## config.mk

```make
export PLATFORM = ihp-sg13g2
export DESIGN_NAME = chain_toggle_sequencer_flat
export DESIGN_NICKNAME = d
export VERILOG_FILES = /design/src/rtl/chain_toggle_sequencer_if.sv /design/src/rtl/chain_toggle_sequencer.sv /design/src/flat_wrapper.sv
export SDC_FILE = /design/constraint.sdc
export NUM_CORES = 1
export LEC_CHECK = 0
export BUFFER_PORTS_ARGS = -buffer_cell sg13g2_buf_2
export CAP_MARGIN = 15
export CORE_MARGIN = 24
export CORE_UTILIZATION = 50
export DETAILED_ROUTE_END_ITERATION = 16
export GPL_ROUTABILITY_DRIVEN = 0
export MAX_ROUTING_LAYER = Metal4
export PLACE_DENSITY = 0.72
export SYNTH_ARGS = -nofsm -noshare
export SYNTH_HDL_FRONTEND = slang
export SYNTH_SLANG_ARGS = --single-unit
```

## constraint.sdc

```tcl
create_clock -name clk -period 2.5 [get_ports clk]
set_clock_uncertainty 0.2 [all_clocks]
set_input_delay 0.125 -clock clk [delete_from_list [all_inputs] [get_ports clk]]
set_output_delay 0.125 -clock clk [all_outputs]
set_load 0.005 [all_outputs]
```

## src/rtl/chain_toggle_sequencer_if.sv

```systemverilog
// chain_toggle_sequencer_if: handshake/bus bundle between the sequencer and the prsim boundary.
// Signals:
//   start, abort        run control (master -> slave)
//   resp, resp_known    chain output and its 0/1 validity (master -> slave)
//   stim                chain input (slave -> master)
//   busy, done, fail    run status (slave -> master)
//   fail_code           0 none, 1 timeout, 2 X output, 3 glitch
//   last_latency        cycles from toggle to match of the latest toggle
//   toggle_count        toggles matched in the current run
interface chain_toggle_sequencer_if #(
    parameter int CNT_W = 8,
    parameter int LAT_W = 8
);
    logic             start;
    logic             abort;
    logic             resp;
    logic             resp_known;
    logic             stim;
    logic             busy;
    logic             done;
    logic             fail;
    logic [1:0]       fail_code;
    logic [LAT_W-1:0] last_latency;
    logic [CNT_W-1:0] toggle_count;

    modport master (
        output start, abort, resp, resp_known,
        input  stim, busy, done, fail, fail_code, last_latency, toggle_count
    );

    modport slave (
        input  start, abort, resp, resp_known,
        output stim, busy, done, fail, fail_code, last_latency, toggle_count
    );
endinterface

```

## src/rtl/chain_toggle_sequencer.sv

```systemverilog
// chain_toggle_sequencer: toggles a chain input, checks the returned polarity and measures propagation latency.
// Ports:
//   clk     sole clock, rising edge
//   nreset  asynchronous active-low reset
//   bus     slave side of chain_toggle_sequencer_if (start/abort/resp/resp_known in,
//           stim/busy/done/fail/fail_code/last_latency/toggle_count out)
module chain_toggle_sequencer #(
    parameter int NUM_TOGGLES   = 8,
    parameter int CNT_W         = 8,
    parameter int LAT_W         = 8,
    parameter int TIMEOUT       = 20,
    parameter int X_GRACE       = 4,
    parameter int SETTLE_CYCLES = 2,
    parameter int INVERT        = 1
) (
    input logic                      clk,
    input logic                      nreset,
    chain_toggle_sequencer_if.slave  bus
);
    localparam int XW = $clog2(X_GRACE + 1);
    localparam int SW = $clog2(SETTLE_CYCLES + 1);

    typedef enum logic [2:0] {IDLE, DRIVE, WAIT, SETTLE, DONE, FAIL} state_t;

    state_t           state_q, state_d;
    logic             stim_q, stim_d;
    logic             done_q, done_d;
    logic             fail_q, fail_d;
    logic [1:0]       code_q, code_d;
    logic [LAT_W-1:0] last_q, last_d;
    logic [LAT_W-1:0] lat_q, lat_d;
    logic [CNT_W-1:0] cnt_q, cnt_d;
    logic [XW-1:0]    xcnt_q, xcnt_d;
    logic [SW-1:0]    scnt_q, scnt_d;

    logic             expected;
    logic             match;
    logic [LAT_W-1:0] lat_inc;
    logic [CNT_W-1:0] cnt_inc;

    assign expected = stim_q ^ 1'(INVERT);
    assign match    = bus.resp_known && (bus.resp == expected);
    // Latency saturates rather than wrapping so a slow chain never reports a small value.
    assign lat_inc  = (&lat_q) ? lat_q : lat_q + 1'b1;
    assign cnt_inc  = cnt_q + 1'b1;

    always_ff @(posedge clk or negedge nreset) begin
        if (!nreset) begin
            state_q <= IDLE;
            stim_q  <= 1'b0;
            done_q  <= 1'b0;
            fail_q  <= 1'b0;
            code_q  <= 2'd0;
            last_q  <= '0;
            lat_q   <= '0;
            cnt_q   <= '0;
            xcnt_q  <= '0;
            scnt_q  <= '0;
        end else begin
            state_q <= state_d;
            stim_q  <= stim_d;
            done_q  <= done_d;
            fail_q  <= fail_d;
            code_q  <= code_d;
            last_q  <= last_d;
            lat_q   <= lat_d;
            cnt_q   <= cnt_d;
            xcnt_q  <= xcnt_d;
            scnt_q  <= scnt_d;
        end
    end

    always_comb begin
        state_d = state_q;
        stim_d  = stim_q;
        done_d  = done_q;
        fail_d  = fail_q;
        code_d  = code_q;
        last_d  = last_q;
        lat_d   = lat_q;
        cnt_d   = cnt_q;
        xcnt_d  = xcnt_q;
        scnt_d  = scnt_q;
        if (bus.abort) begin
            state_d = IDLE;
        end else begin
            case (state_q)
                IDLE, DONE, FAIL: begin
                    if (bus.start) begin
                        done_d  = 1'b0;
                        fail_d  = 1'b0;
                        code_d  = 2'd0;
                        cnt_d   = '0;
                        state_d = DRIVE;
                    end
                end
                DRIVE: begin
                    stim_d  = ~stim_q;
                    lat_d   = '0;
                    xcnt_d  = '0;
                    state_d = WAIT;
                end
                WAIT: begin
                    if (match) begin
                        last_d  = lat_inc;
                        cnt_d   = cnt_inc;
                        scnt_d  = '0;
                        done_d  = (cnt_inc == CNT_W'(NUM_TOGGLES));
                        state_d = (cnt_inc == CNT_W'(NUM_TOGGLES)) ? DONE : SETTLE;
                    end else if (!bus.resp_known) begin
                        // X cycles do not advance the latency count; only xcnt grows.
                        xcnt_d = xcnt_q + 1'b1;
                        if (int'(xcnt_q) + 1 >= X_GRACE) begin
                            fail_d  = 1'b1;
                            code_d  = 2'd2;
                            state_d = FAIL;
                        end
                    end else if (int'(lat_q) + 1 >= TIMEOUT) begin
                        fail_d  = 1'b1;
                        code_d  = 2'd1;
                        state_d = FAIL;
                    end else begin
                        lat_d  = lat_inc;
                        xcnt_d = '0;
                    end
                end
                SETTLE: begin
                    if (!match) begin
                        fail_d  = 1'b1;
                        code_d  = 2'd3;
                        state_d = FAIL;
                    end else begin
                        scnt_d  = scnt_q + 1'b1;
                        state_d = (int'(scnt_q) + 1 >= SETTLE_CYCLES) ? DRIVE : SETTLE;
                    end
                end
                default: state_d = IDLE;
            endcase
        end
    end

    assign bus.stim         = stim_q;
    assign bus.busy         = (state_q == DRIVE) || (state_q == WAIT) || (state_q == SETTLE);
    assign bus.done         = done_q;
    assign bus.fail         = fail_q;
    assign bus.fail_code    = code_q;
    assign bus.last_latency = last_q;
    assign bus.toggle_count = cnt_q;
endmodule

```

## src/flat_wrapper.sv

```systemverilog
// flat-port wrapper written by rule: the top's interface ports become plain ports
module chain_toggle_sequencer_flat 
#(
    parameter int NUM_TOGGLES   = 8,
    parameter int CNT_W         = 8,
    parameter int LAT_W         = 8,
    parameter int TIMEOUT       = 20,
    parameter int X_GRACE       = 4,
    parameter int SETTLE_CYCLES = 2,
    parameter int INVERT        = 1
)
  (clk, nreset, bus_start, bus_abort, bus_resp, bus_resp_known, bus_stim, bus_busy, bus_done, bus_fail, bus_fail_code, bus_last_latency, bus_toggle_count);
  chain_toggle_sequencer_if #(.CNT_W(CNT_W), .LAT_W(LAT_W)) bus_i ();
  input logic clk;
  input logic nreset;
  input wire logic [$bits(bus_i.start)-1:0] bus_start;
  input wire logic [$bits(bus_i.abort)-1:0] bus_abort;
  input wire logic [$bits(bus_i.resp)-1:0] bus_resp;
  input wire logic [$bits(bus_i.resp_known)-1:0] bus_resp_known;
  output wire logic [$bits(bus_i.stim)-1:0] bus_stim;
  output wire logic [$bits(bus_i.busy)-1:0] bus_busy;
  output wire logic [$bits(bus_i.done)-1:0] bus_done;
  output wire logic [$bits(bus_i.fail)-1:0] bus_fail;
  output wire logic [$bits(bus_i.fail_code)-1:0] bus_fail_code;
  output wire logic [$bits(bus_i.last_latency)-1:0] bus_last_latency;
  output wire logic [$bits(bus_i.toggle_count)-1:0] bus_toggle_count;
  assign bus_i.start = bus_start;
  assign bus_i.abort = bus_abort;
  assign bus_i.resp = bus_resp;
  assign bus_i.resp_known = bus_resp_known;
  assign bus_stim = bus_i.stim;
  assign bus_busy = bus_i.busy;
  assign bus_done = bus_i.done;
  assign bus_fail = bus_i.fail;
  assign bus_fail_code = bus_i.fail_code;
  assign bus_last_latency = bus_i.last_latency;
  assign bus_toggle_count = bus_i.toggle_count;
  chain_toggle_sequencer #(.NUM_TOGGLES(NUM_TOGGLES), .CNT_W(CNT_W), .LAT_W(LAT_W), .TIMEOUT(TIMEOUT), .X_GRACE(X_GRACE), .SETTLE_CYCLES(SETTLE_CYCLES), .INVERT(INVERT)) u_core (.clk(clk), .nreset(nreset), .bus(bus_i));
endmodule
```

## ihp-sg13g2_excerpts/config.mk

```make
# Some lines of ihp-sg13g2/config.mk
# The design's config.mk overrides what is set with ?=.
export DONT_USE_CELLS += \
sg13g2_lgcp_1 \
sg13g2_sighold \
sg13g2_slgcp_1 \
sg13g2_dfrbp_2
export IO_PLACER_V ?= Metal2
export IO_PLACER_H ?= Metal3
export CORE_MARGIN ?= 17.5
export PLACE_DENSITY ?= 0.65
export MIN_ROUTING_LAYER    ?= Metal2
export MAX_ROUTING_LAYER    ?= Metal5
```

## ihp-sg13g2_excerpts/tech.lef

```lef
# Some lines of ihp-sg13g2/lef/sg13g2_tech.lef
LAYER Metal2
  TYPE ROUTING ;
  DIRECTION VERTICAL ;
  PITCH 0.48 ;
  WIDTH 0.20 ;
END Metal2
LAYER Metal3
  TYPE ROUTING ;
  DIRECTION HORIZONTAL ;
  PITCH 0.42 ;
  WIDTH 0.20 ;
END Metal3
LAYER Metal4
  TYPE ROUTING ;
  DIRECTION VERTICAL ;
  PITCH 0.48 ;
  WIDTH 0.20 ;
END Metal4
LAYER Metal5
  TYPE ROUTING ;
  DIRECTION HORIZONTAL ;
  PITCH 0.42 ;
  WIDTH 0.20 ;
END Metal5
# Some lines of ihp-sg13g2/lef/sg13g2_stdcell.lef
SITE CoreSite
  CLASS CORE ;
  SIZE 0.48 BY 3.78 ;
END CoreSite
```

## ihp-sg13g2_excerpts/setRC.tcl

```tcl
# Some lines of ihp-sg13g2/setRC.tcl
# Resistance in kohm and capacitance in pF, per um of wire. Final timing uses extracted values instead.
set_layer_rc -layer Metal2 -resistance 2.53519E-03 -capacitance 1.69121E-04
set_layer_rc -layer Metal3 -resistance 1.54329E-03 -capacitance 1.82832E-04
set_layer_rc -layer Metal4 -resistance 6.31424E-04 -capacitance 1.66454E-04
set_layer_rc -layer Metal5 -resistance 6.84051E-04 -capacitance 8.57431E-05
set_wire_rc -signal -resistance 2.07259E-03 -capacitance 1.73072E-04
set_wire_rc -clock -resistance 2.48603E-03 -capacitance 1.44812E-04
```

## ihp-sg13g2_excerpts/cells.lib

```liberty
/* Excerpt of the cell library that the flow read, with its values unchanged. It holds, for a
   selection of cell families, the type with the most instances after synthesis of run 1. It also
   covers part of the worst setup path after synthesis of run 1. Delay tables are given for some
   arcs of that path. The other tables are samples, cut to their first index points. Other cells,
   attributes and tables are omitted. */
/* ihp-sg13g2/lib/sg13g2_stdcell_typ_1p20V_25C.lib */
library (sg13g2_stdcell_typ_1p20V_25C) {
  delay_model : table_lookup;
  capacitive_load_unit (1,pf);
  leakage_power_unit : "1pW";
  time_unit : "1ns";
  voltage_unit : "1V";
  input_threshold_pct_fall : 50;
  input_threshold_pct_rise : 50;
  nom_temperature : 25;
  nom_voltage : 1.2;
  output_threshold_pct_fall : 50;
  output_threshold_pct_rise : 50;
  slew_lower_threshold_pct_fall : 20;
  slew_lower_threshold_pct_rise : 20;
  slew_upper_threshold_pct_fall : 80;
  slew_upper_threshold_pct_rise : 80;
  operating_conditions (sg13g2_stdcell_typ_1p20V_25C) {
    process : 1;
    temperature : 25;
    voltage : 1.2;
  }
  power_lut_template (POWER_7x7ds1) {
    variable_1 : input_transition_time;
    variable_2 : total_output_net_capacitance;
  }
  lu_table_template (TIMING_DELAY_7x7ds1) {
    variable_1 : input_net_transition;
    variable_2 : total_output_net_capacitance;
  }
  power_lut_template (passive_POWER_7x1ds1) {
    variable_1 : input_transition_time;
  }
  cell (sg13g2_a21oi_1) {
    area : 9.072;
    cell_leakage_power : 114.477;
    pin (Y) {
      direction : "output";
      function : "!((A1*A2)+B1)";
    }
    pin (A1) {
      direction : "input";
      capacitance : 0.00301392;
    }
    pin (A2) {
      direction : "input";
      capacitance : 0.00304949;
    }
    pin (B1) {
      direction : "input";
      capacitance : 0.00287829;
    }
  }
  cell (sg13g2_dfrbpq_1) {
    area : 48.9888;
    cell_leakage_power : 510.516;
    pin (Q) {
      direction : "output";
      function : "IQ";
    }
    pin (CLK) {
      direction : "input";
      capacitance : 0.00276968;
      internal_power () {
        rise_power (passive_POWER_7x1ds1) {
          index_1 ("0.0186, 0.0966, 0.174");
          values ( \
            "0.0110468, 0.0106605, 0.0106869" \
          );
        }
      }
    }
    pin (D) {
      direction : "input";
      capacitance : 0.00141962;
    }
    pin (RESET_B) {
      direction : "input";
      capacitance : 0.00508666;
    }
    ff (IQ,IQN) {
      clear : "RESET_B'";
      clocked_on : "CLK";
      next_state : "D";
    }
  }
  cell (sg13g2_nand2_1) {
    area : 7.2576;
    cell_leakage_power : 81.2456;
    pin (Y) {
      direction : "output";
      function : "!(A*B)";
    }
    pin (A) {
      direction : "input";
      capacitance : 0.00288593;
    }
    pin (B) {
      direction : "input";
      capacitance : 0.00297812;
    }
  }
  cell (sg13g2_nand4_1) {
    area : 10.8864;
    pin (Y) {
      direction : "output";
      function : "!(A*B*C*D)";
      timing () {
        related_pin : "D";
        timing_sense : negative_unate;
        timing_type : combinational;
        cell_fall (TIMING_DELAY_7x7ds1) {
          index_1 ("0.0186, 0.0966, 0.174, 0.3294, 0.6408, 1.263, 2.5074");
          index_2 ("0.001, 0.0234, 0.039, 0.0648, 0.108, 0.18, 0.3");
          values ( \
            "0.0829563, 0.26089, 0.383439, 0.585524, 0.924268, 1.4886, 2.429", \
            "0.108794, 0.289985, 0.412895, 0.615797, 0.954387, 1.51909, 2.45905", \
            "0.1265, 0.313436, 0.436884, 0.639755, 0.978807, 1.54337, 2.48389", \
            "0.15249, 0.354015, 0.480567, 0.684932, 1.02435, 1.58912, 2.53059", \
            "0.187634, 0.422377, 0.557601, 0.77073, 1.11463, 1.68012, 2.62139", \
            "0.228723, 0.531543, 0.685669, 0.918641, 1.28188, 1.86062, 2.80524", \
            "0.284925, 0.693449, 0.885356, 1.15815, 1.56272, 2.18255, 3.1595" \
          );
        }
      }
    }
    pin (A) {
      direction : "input";
      capacitance : 0.00287103;
    }
    pin (B) {
      direction : "input";
      capacitance : 0.00301034;
    }
    pin (C) {
      direction : "input";
      capacitance : 0.00302907;
    }
    pin (D) {
      direction : "input";
      capacitance : 0.00299934;
    }
  }
  cell (sg13g2_nor2_1) {
    area : 7.2576;
    cell_leakage_power : 82.9235;
    pin (Y) {
      direction : "output";
      function : "!(A+B)";
    }
    pin (A) {
      direction : "input";
      capacitance : 0.00304068;
    }
    pin (B) {
      direction : "input";
      capacitance : 0.00291906;
    }
  }
  cell (sg13g2_nor3_2) {
    area : 16.3296;
    pin (Y) {
      direction : "output";
      function : "!(A+B+C)";
      timing () {
        related_pin : "B";
        timing_sense : negative_unate;
        timing_type : combinational;
        cell_rise (TIMING_DELAY_7x7ds1) {
          index_1 ("0.0186, 0.0966, 0.174, 0.3294, 0.6408, 1.263, 2.5074");
          index_2 ("0.001, 0.0468, 0.078, 0.1296, 0.216, 0.36, 0.6");
          values ( \
            "0.0646975, 0.269395, 0.406645, 0.633352, 1.01275, 1.64505, 2.69874", \
            "0.0892436, 0.298488, 0.43628, 0.663492, 1.04352, 1.67575, 2.72967", \
            "0.103805, 0.324675, 0.46273, 0.689967, 1.07028, 1.70316, 2.75697", \
            "0.121817, 0.374676, 0.516109, 0.744561, 1.12484, 1.75806, 2.81241", \
            "0.144463, 0.459076, 0.61494, 0.853322, 1.23753, 1.87139, 2.92623", \
            "0.178861, 0.584793, 0.771326, 1.04058, 1.44919, 2.09473, 3.1501", \
            "0.233236, 0.762208, 1.00207, 1.33103, 1.8054, 2.50736, 3.5984" \
          );
        }
      }
    }
    pin (A) {
      direction : "input";
      capacitance : 0.00575969;
    }
    pin (B) {
      direction : "input";
      capacitance : 0.0057518;
    }
    pin (C) {
      direction : "input";
      capacitance : 0.00557185;
    }
  }
  cell (sg13g2_o21ai_1) {
    area : 9.072;
    cell_leakage_power : 126.64;
    pin (Y) {
      direction : "output";
      function : "!((A1+A2)*B1)";
      internal_power () {
        related_pin : "B1";
        rise_power (POWER_7x7ds1) {
          index_1 ("0.0186, 0.0966");
          index_2 ("0.001, 0.0234");
          values ( \
            "0.00172614, 0.00224959", \
            "0.00156982, 0.00200902" \
          );
        }
      }
    }
    pin (A1) {
      direction : "input";
      capacitance : 0.00337155;
    }
    pin (A2) {
      direction : "input";
      capacitance : 0.0033406;
    }
    pin (B1) {
      direction : "input";
      capacitance : 0.00320963;
    }
  }
}
```

### Yosys cells after proc, flatten, opt, wreduce, memory -nomap -nowiden

Cells that the tools add are included.

| cells by class | value |
|---|---|
| add/subtract/negate cells | 7 |
| order comparisons | 3 |
| eq/ne operators | 20 |
| multiplexer cells | 41 |
| bitwise operators | 2 |
| reductions and logical operators | 18 |

Operators with widths:

| operator | number |
|---|---|
| $mux W8 | 6 |
| $mux W3 | 11 |
| $ge A32 B3 Y1 const B | 1 |
| $ge A32 B4 Y1 const B | 1 |
| $ge A32 B6 Y1 const B | 1 |
| $pmux W8 S2 | 2 |
| $mux W2 | 9 |
| $add A8 B1 Y8 const B | 2 |
| $pmux W3 S4 | 1 |
| $reduce_and A4 Y1 | 3 |
| $ne A2 B2 Y1 const B | 5 |
| $ne A5 B3 Y1 const B | 2 |
| $add A8 B1 Y9 const B | 1 |
| $eq A8 B4 Y1 const B | 1 |
| $reduce_and A8 Y1 | 1 |
| $mux W1 | 7 |
| $reduce_and A7 Y1 | 1 |
| $eq A3 B2 Y1 const B | 2 |
| $eq A3 B3 Y1 const B | 2 |
| $ne A3 B2 Y1 const B | 2 |
| $ne A3 B3 Y1 const B | 2 |
| $pmux W2 S3 | 1 |
| $pmux W3 S2 | 1 |
| $reduce_and A3 Y1 | 2 |
| other kinds (19) | 24 |

| word-level totals | value |
|---|---|
| flip-flop bits (word level) | 37 |
| bits of input ports | 6 |
| word-level logic and storage cells | 101 |

### Depth between registers and ports, before layout

Gate-level depths: netlist of run 1.

| logic depth | value |
|---|---|
| word-level depth | 7 |
| depth in mapped cells | 7 |
| depth with buffers taken out | 5 |

### Least setup slack after synthesis of run 1

No wires, ideal clock.

| timing | value |
|---|---|
| path type | register -> register |
| start | register u_core.stim_q (netlist: u_core.bus.stim) |
| end | register u_core.state_q[1] |
| data arrival time | 0.972 ns |
| slack | 1.211 ns |
| cell stages (with the launch flop) | 6 |
| cell sequence | dfrbpq_1 -> xor2_1 -> nand4_1 -> nor3_2 -> a21o_1 -> a21o_1 |

| on the way | value |
|---|---|
| word-level cells in the longest chain between the ends | 6 |
| elaborated cells between the ends (all ways) | 10 |
| classes of those cells | eq/ne (3); mux (4); bitwise (1); reduce/logical (2) |

RTL lines:

| element | RTL line | text |
|---|---|---|
| from (decl) | chain_toggle_sequencer.sv:26 | `logic stim_q, stim_d;` |
| from (signal assigned) | chain_toggle_sequencer.sv:61 | `stim_q <= stim_d;` |
| $not A1 Y1 (*) | - |  |
| $eq A1 B1 Y1 (*) | chain_toggle_sequencer.sv:42 | `assign match = bus.resp_known && (bus.resp == expected);` |
| $logic_and A1 B1 Y1 (*) | chain_toggle_sequencer.sv:42 |  |
| $mux W3, on equally long branches | chain_toggle_sequencer.sv:128, chain_toggle_sequencer.sv:104 |  |
| $pmux W3 S4 | chain_toggle_sequencer.sv:87 | `case (state_q)` |
| $mux W3 | chain_toggle_sequencer.sv:84 | `if (bus.abort) begin` |
| to (signal assigned) | chain_toggle_sequencer.sv:60 | `state_q <= state_d;` |
| to (decl) | chain_toggle_sequencer.sv:25 | `state_t state_q, state_d;` |

Mark *: on every way between the ends. The rest lies on a longest branch, timed or not.
A chain may end at the register's enable or synchronous reset.

### Worst setup path after layout of run 1

| timing | value |
|---|---|
| start | input bus_abort |
| end | register u_core.last_q[7] (netlist: u_core.bus.last_latency[7]) |

| on the way | value |
|---|---|
| word-level cells in the longest chain between the ends | 2 |

RTL lines:

| element | RTL line | text |
|---|---|---|
| from (decl) | flat_wrapper.sv:17 | `input wire logic [$bits(bus_i.abort)-1:0] bus_abort;` |
| $not A1 Y1 (no source line) | - |  |
| $reduce_and A3 Y1 (no source line) | - |  |
| to (signal assigned) | chain_toggle_sequencer.sv:65 | `last_q <= last_d;` |
| to (decl) | chain_toggle_sequencer.sv:30 | `logic [LAT_W-1:0] last_q, last_d;` |

No other way between the ends.

### Use of the excerpt's cells after synthesis of run 1

Cells by type:

| cell type | number | area (sq um) |
|---|---|---|
| dfrbpq_1 | 37 | 1812.6 |
| o21ai_1 | 28 | 254.0 |
| nand2_1 | 27 | 196.0 |
| a21oi_1 | 22 | 199.6 |
| nor2_1 | 15 | 108.9 |
| nand4_1 | 6 | 65.3 |
| nor3_2 | 2 | 32.7 |
| other types (23) | 104 | 1110.3 |
| total | 241 | 3779.3 |

### Worst setup path after synthesis of run 1, arc by arc

No wires, ideal clock.

| start of the path | value |
|---|---|
| path type | register -> register |
| clock arrival at the launching flip-flop | 0.0000 ns |

Arcs:

| cell type | timing arc | edge in and out | input slew (ns) | fanout | output load (pF) | arc delay (ns) |
|---|---|---|---|---|---|---|
| dfrbpq_1 | CLK -> Q | rise -> rise | 0.0000 | 4 | 0.0211 | 0.2059 |
| xor2_1 | B -> X | rise -> rise | 0.0945 | 7 | 0.0216 | 0.2253 |
| nand4_1 | D -> Y | rise -> fall | 0.2040 | 5 | 0.0182 | 0.2774 |
| nor3_2 | B -> Y | fall -> rise | 0.2366 | 1 | 0.0027 | 0.1197 |
| a21o_1 | B1 -> X | rise -> rise | 0.0799 | 1 | 0.0027 | 0.0848 |
| a21o_1 | B1 -> X | rise -> rise | 0.0303 | 1 | 0.0014 | 0.0592 |

| end of the path | value |
|---|---|
| data arrival time | 0.9722 ns |
| required time | 2.1830 ns |
| slack | 1.2108 ns |

==> impl_metrics.json, run 1 <==
{
  "outcome": "completed",
  "detailed_place_hpwl_um": 4910,
  "peakVddDrop_uv": 3960,
  "min_period_ps": 1700,
  "worst_slack_ps": 801,
  "initial_utilization_pct": 52.3,
  "hold_viol": 0,
  "cts_tree": "done",
  "portBuffers": 27,
  "drive_above_1_share_pct": 14.5,
  "crit_slowest_cell": "dlygate4sd3_1",
  "crit_type": "in2reg",
  "power.density_nw_per_um2": 413,
  "taps": 0,
  "crit_required_ps": 2400,
  "final_cell_mix": "dfrbpq_1, o21ai_1, buf_2",
  "path_cells": "dlygate4sd3_1, buf_2, nor2_1, nand4_1, buf_1, buf_1, o21ai_1",
  "cts_max_level": 3,
  "vias": 1805,
  "clock-sinks": 37,
  "p_leak_nw": 205,
  "path_common_cell": "buf_1",
  "tightest_slew_ps": 399,
  "routed_wl_um": 6480,
  "grt_pass1_wl_um": 10200,
  "first_pass_iters": 4,
  "gr-total-overflow": 0,
  "slew_violations": 0,
  "antenna_left": 0,
  "ys_types": 30,
  "final_nets": 294,
  "grt_pass1_vias": 1769,
  "rows": 22,
  "drc": 0,
  "max_freq_mhz": 588,
  "min_period_over_period_pct": 68.0,
  "ios": 28,
  "viasPerCell": 6.25,
  "die_area_um2": 18200,
  "insertion_delay_ps": 230,
  "ys_seq_area_share_pct": 48.0,
  "coreArea_um2": 7220,
  "dpl_worst_slack_ps": 850,
  "grt_max_degree": 9,
  "routed-wl-metal4_um": 111,
  "ys_seq_elements": 37,
  "synth_area_per_cell_um2": 15.7,
  "wl_metal3_um": 2830,
  "worstHoldStart": "u_core.bus.last_latency[3]",
  "final_common_cell": "dfrbpq_1",
  "grt_usage_pct": 6.96,
  "metal2_length_um": 3550,
  "die_height_um": 135,
  "diodes": 0,
  "drtIter0Drc": 115,
  "critPathCaptureType": "flip-flop",
  "syn_nets": 247,
  "synth_area_um2": 3780,
  "cp.arrival_ps": 1600,
  "synth_warnings": 1,
  "grt_antenna_before_repair": 0,
  "start_kind": "input pin",
  "worstHoldPathType": "reg2reg",
  "drv_fanout": 0,
  "numCtsBuffers": 9,
  "regToRegStartpoint": "u_core.bus.stim",
  "synth_cells": 241,
  "cts_root_buf": "buf_4",
  "finalSetupViolations": 0,
  "cts.path.max_buffers": 2,
  "postLayoutCellArea_um2": 4210,
  "die_width_um": 135,
  "tns_ps": 0,
  "place_area_um2": 4020,
  "routedWlPerCell_um": 22.4,
  "areaGrowthSynthToFinish_pct": 11.4,
  "rsz0062_at_grt": "no",
  "critPathMaxStageDelay_ps": 370,
  "maxCapViolCount": 0,
  "critPathLaunch": "bus_abort",
  "path_clk_slew_ps": 40,
  "slew_headroom_pct": 84.1,
  "cp_max_fo": 7
}
==> power by group <==
part / switching, mW / total (mW) / internal [mW]
clock network: 0.135 / 0.271 / 0.135
registers: 0.0637 / 1.03 / 0.964
logic: 0.240 / 0.440 / 0.200
==> path summary, 6_finish.rpt <==
check | slack [ps] | end | cells after the start
hold reg to reg | 80 | u_core.bus.last_latency[3] | 2
max in group asynchronous | 1190 | u_core.bus.last_latency[6] | 5
hold / removal | 80 | u_core.bus.last_latency[3] | 2
setup reg to reg | 850 | u_core.bus.last_latency[7] | 5
setup / recovery | 800 | u_core.bus.last_latency[7] | 7
min in group asynchronous | 250 | u_core.lat_q[1] | 2
==> kinds of logic after synthesis <==
| group | Yosys count | share of synthesized area, % |
|---|---|---|
| AO/OA/AOI/OAI | 62 | 15.9 |
| XOR/XNOR | 4 | 1.54 |
| buffers and inverters | 22 | 5.04 |
| flip-flops | 37 | 48.0 |
| multiplexers | 8 | 3.84 |
| AND/OR/NAND/NOR | 108 | 25.7 |
==> final cells by class <==
| cell class | instances | area (um^2) |
|---|---|---|
| sequential | 37 | 1810 |
| inverter | 14 | 78.0 |
| timing repair buffer | 44 | 397 |
| multi-input combinational | 182 | 1780 |
| fill | 410 | 3010 |
| clock inverter | 3 | 16.3 |
| clock buffer | 9 | 131 |
==> through the flow <==
| stage | cells | hold slack, ps | total power [mW] | util, % |
|---|---|---|---|---|
| 6_report | 289 | 84.7 | 1.74 | 58.3 |
| 5_1_grt | 289 | 96.7 | 1.84 | 58.3 |
| 4_1_cts | 289 | 88.9 | 1.75 | 58.3 |
| 3_5_place_dp | 274 | 77.8 | 1.48 | 55.6 |
| 3_3_place_gp | 274 | 72.5 | 1.47 | 55.6 |
| 2_1_floorplan | 241 | 22.0 | 1.35 | - |
==> timing repair <==
| action | 4_1_cts | 5_1_grt |
|---|---|---|
| hold buffers | 3 | 0 |
| endpoints found under the hold margin | 7 | 0 |
| resized for setup | 0 | 0 |
| setup buffers | 0 | 0 |
==> cells in the mapped netlist <==
master,count,area [um^2]
a21o_1,10,127
a21oi_1,22,200
a22oi_1,2,21.7
and2_1,6,54.4
and2_2,1,10.9
and3_1,2,25.4
and4_1,2,29.0
buf_2,4,36.3
buf_4,2,29.0
buf_8,2,47.2
dfrbpq_1,37,1810
inv_1,13,70.8
inv_2,1,7.26
mux2_1,8,145
nand2_1,27,196
nand2b_1,10,90.7
nand3_1,11,99.8
nand3b_1,2,25.4
nand4_1,6,65.3
nor2_1,15,109
nor2b_1,5,45.4
nor2b_2,1,12.7
nor3_1,9,81.6
nor3_2,2,32.7
nor4_1,4,43.5
o21ai_1,28,254
or2_1,4,36.3
or3_1,1,12.7
xnor2_1,2,29.0
xor2_1,2,29.0
==> state kept, by name, indices dropped and copies added (netlist names) <==
signal,flops
u_core.bus.fail_code,2
u_core.lat_q,8
u_core.scnt_q,2
u_core.bus.done,1
u_core.state_q,3
u_core.bus.last_latency,8
u_core.bus.fail,1
u_core.bus.stim,1
u_core.xcnt_q,3
u_core.bus.toggle_count,8
==> worst max-delay path, delay by kind of cell <==
kind / cells / cell delay [ps]
simple gates: 2 / 560
buf+inv: 4 / 820
compound gates: 1 / 100
==> layer usage <==
layer   up-vias  GRT usage, %  part of all wire (%)
Metal5        -             -                     0
Metal4        0             0                   1.7
Metal3       26          8.04                    44
Metal2      813          12.5                    55
Metal1      966             -                     -
Note: power is estimated with default switching activity, not from simulation.
==> run 2, diff against run 1 <==
--- a/config.mk
+++ b/config.mk
@@ -5,6 +5,7 @@
 export SDC_FILE = /design/constraint.sdc
 export NUM_CORES = 1
 export LEC_CHECK = 0
+export ABC_AREA = 1
 export BUFFER_PORTS_ARGS = -buffer_cell sg13g2_buf_2
 export CAP_MARGIN = 15
 export CORE_MARGIN = 24
==> constraint.sdc (replaced) <==
create_clock -name clk -period 1.6 [get_ports clk]
set_clock_uncertainty 0.2 [all_clocks]
set_input_delay 0.08 -clock clk [delete_from_list [all_inputs] [get_ports clk]]
set_output_delay 0.08 -clock clk [all_outputs]
set_load 0.005 [all_outputs]
==> impl_metrics.json, run 2 <==
{
  "clock-sinks": 37,
  "grt_pass1_wl_um": 10000,
  "seq_power_share_pct": 61.3,
  "synthMuxAreaShare_pct": 2.62,
  "power.density_nw_per_um2": 625,
  "start_kind": "flip-flop",
  "worstHoldPathType": "reg2reg",
  "synth.area.top_cells": "dfrbpq_1, nand2_1, nor2_1, nand3_1, o21ai_1",
  "synthTopCellsByCount": "nand2_1, dfrbpq_1, nor2_1, inv_1, nand3_1",
  "postLayoutCoreUtil_pct": 61.9,
  "pwr-share-clk_pct": 16.6,
  "yosys_most_used_dff": "dfrbpq_1",
  "grt_usage_pct": 7.17,
  "worst_slack_ps": 86.1,
  "min_period_over_period_pct": 94.6,
  "crit_required_ps": 1490,
  "vias": 1726,
  "p_leak_nw": 179,
  "multi_input_area_um2": 1500,
  "cts_root_buf": "buf_4",
  "path_clk_slew_ps": 40,
  "cp.arrival_ps": 1410,
  "final_common_cell": "nand2_1",
  "diodes": 0,
  "numCtsBuffers": 9,
  "viasPerCell": 5.87,
  "synthXorXnorAreaFrac_pct": 2.51,
  "min_period_ps": 1510,
  "final_cell_mix": "nand2_1, dfrbpq_1, buf_2",
  "die_height_um": 131,
  "synth_warnings": 1,
  "die_width_um": 131,
  "ys_types": 23,
  "final_nets": 299,
  "max_freq_mhz": 661,
  "taps": 0,
  "dpl_worst_slack_ps": 18.6,
  "synth_compound_gate_area_share_pct": 9.69,
  "power_frac_comb_pct": 22.2,
  "grt_max_degree": 9,
  "gr-total-overflow": 0,
  "synth_cells": 233,
  "grt_antenna_before_repair": 0,
  "synth_comb_area_leader": "simple AND/OR/NAND/NOR gates",
  "synth_area_leader_cell": "dfrbpq_1",
  "p_int_mw": 1.92,
  "grt_pass1_vias": 1714,
  "slew_headroom_pct": 90.5,
  "areaGrowthSynthToFinish_pct": 17.9,
  "portBuffers": 27,
  "synth.top_cell.area_share_pct": 52.3,
  "regArea_um2": 1820,
  "netSwitchingFraction_pct": 24.8,
  "rows": 21,
  "hold_viol": 0,
  "critPathCaptureType": "flip-flop",
  "cts_max_level": 3,
  "reg2regPathDepth": 9,
  "antenna_left": 0,
  "drive_above_1_share_pct": 19.7,
  "cp_max_fo": 6,
  "ys_seq_elements": 37,
  "cts.path.max_buffers": 2,
  "cts_tree": "done",
  "synth_area_um2": 3460,
  "drc": 0,
  "initial_utilization_pct": 52.5,
  "outcome": "completed",
  "maxCapViolCount": 0,
  "ys_seq_area_share_pct": 52.3,
  "tightest_slew_ps": 238,
  "drv_fanout": 0,
  "crit_type": "reg2reg",
  "synth_area_per_cell_um2": 14.9,
  "detailed_place_hpwl_um": 4800,
  "post-synth-top-count-cell": "nand2_1",
  "syn_nets": 239,
  "routedWlPerCell_um": 21.5,
  "coreArea_um2": 6590,
  "peakVddDrop_uv": 6180,
  "tns_ps": 0,
  "routed_wl_um": 6330,
  "netSwitchingPower_mw": 0.633,
  "holdPathStages": 2,
  "first_pass_iters": 4,
  "insertion_delay_ps": 230,
  "ios": 28,
  "drtIter0Drc": 108,
  "fillCellCount": 339,
  "finalSetupViolations": 0,
  "yosys.area_share.simple_pct": 27.6,
  "slew_violations": 0,
  "die_area_um2": 17200
}
[run 2: changes by cell type in the layout (fill, tap and decap cells not counted), sizes merged, moves of 8 or more]
cell | previous run | this run
nand3 | 11 | 22
nor3 | 11 | 2
nor2 | 15 | 32
nand2 | 27 | 50
inv | 17 | 32
a21o | 10 | 2
o21ai | 28 | 17
[run 2: worst paths after layout]
check	slack, ps	endpoint	start
min in group asynchronous	240	u_core.xcnt_q[0]	nreset
worst max register to register	90	u_core.bus.fail_code[0]	u_core.lat_q[2]
worst min register to register	100	u_core.bus.fail_code[1]	u_core.bus.fail_code[1]
worst max-delay path	90	u_core.bus.fail_code[0]	u_core.lat_q[2]
max in group asynchronous	570	u_core.bus.last_latency[3]	nreset
worst min-delay path	100	u_core.bus.fail_code[1]	u_core.bus.fail_code[1]
[run 2: area by class of cell]
type	count	area share, %
sequential	37	44.5
timing repair buffer	50	10.8
clock inverter	3	0.400
clock buffer	9	3.20
multi-input combinational	166	36.7
inverter	29	4.31
[run 2: per-stage QoR]
stage / cell area, um^2 / power (mW) / std cells / hold WS [ps]
after global routing: 4080 / 2.70 / 294 / 115
final: 4080 / 2.55 / 294 / 96.7
after CTS: 4000 / 2.55 / 288 / 91.1
after detailed placement: 3800 / 2.12 / 273 / 83.3
after global placement: 3800 / 2.12 / 273 / 85.5
after floorplan: 3460 / 1.90 / 233 / -23.0
[run 2: logic make-up (layout without fill, tap and decap cells)]
group	Yosys count	after routing
and+or+nand+nor	119	119
DFF	37	37
AOI/OAI and AO/OA	36	36
buffers and inverters	30	91
xor gates and xnor gates	6	6
muxes	5	5
[run 2: worst max-delay path, stage by stage (launching register included)]
cell and delay [ps]:
dfrbpq_2 200, nand3_1 130, nor2b_2 100, nand3_1 110, buf_1 110, nand2_2 40, nor2_2 30, nand3_1 70
nand3_1 230, o21ai_1 150
[run 2: power by group through the flow]
stage	clock network, mW	logic (mW)	registers (mW)
after floorplan	0	0.334	1.56
after global routing	0.476	0.646	1.58
after CTS	0.436	0.555	1.56
after global placement	0	0.542	1.58
final	0.423	0.566	1.56
after detailed placement	0	0.544	1.58
[run 2: routing by layer]
metal | up-vias | GRT usage [%] | wire length, um
Metal1 | 907 | - | -
Metal2 | 781 | 12.6 | 3310
Metal3 | 38 | 8.50 | 2840
Metal4 | 0 | 0 | 178
Metal5 | - | - | 0
[run 2: timing repair]
action	in CTS	in global routing
hold buffers	3	0
endpoints found under the hold margin	8	0
resized for setup	0	13
setup endpoints to repair	0	26
setup buffers	0	6
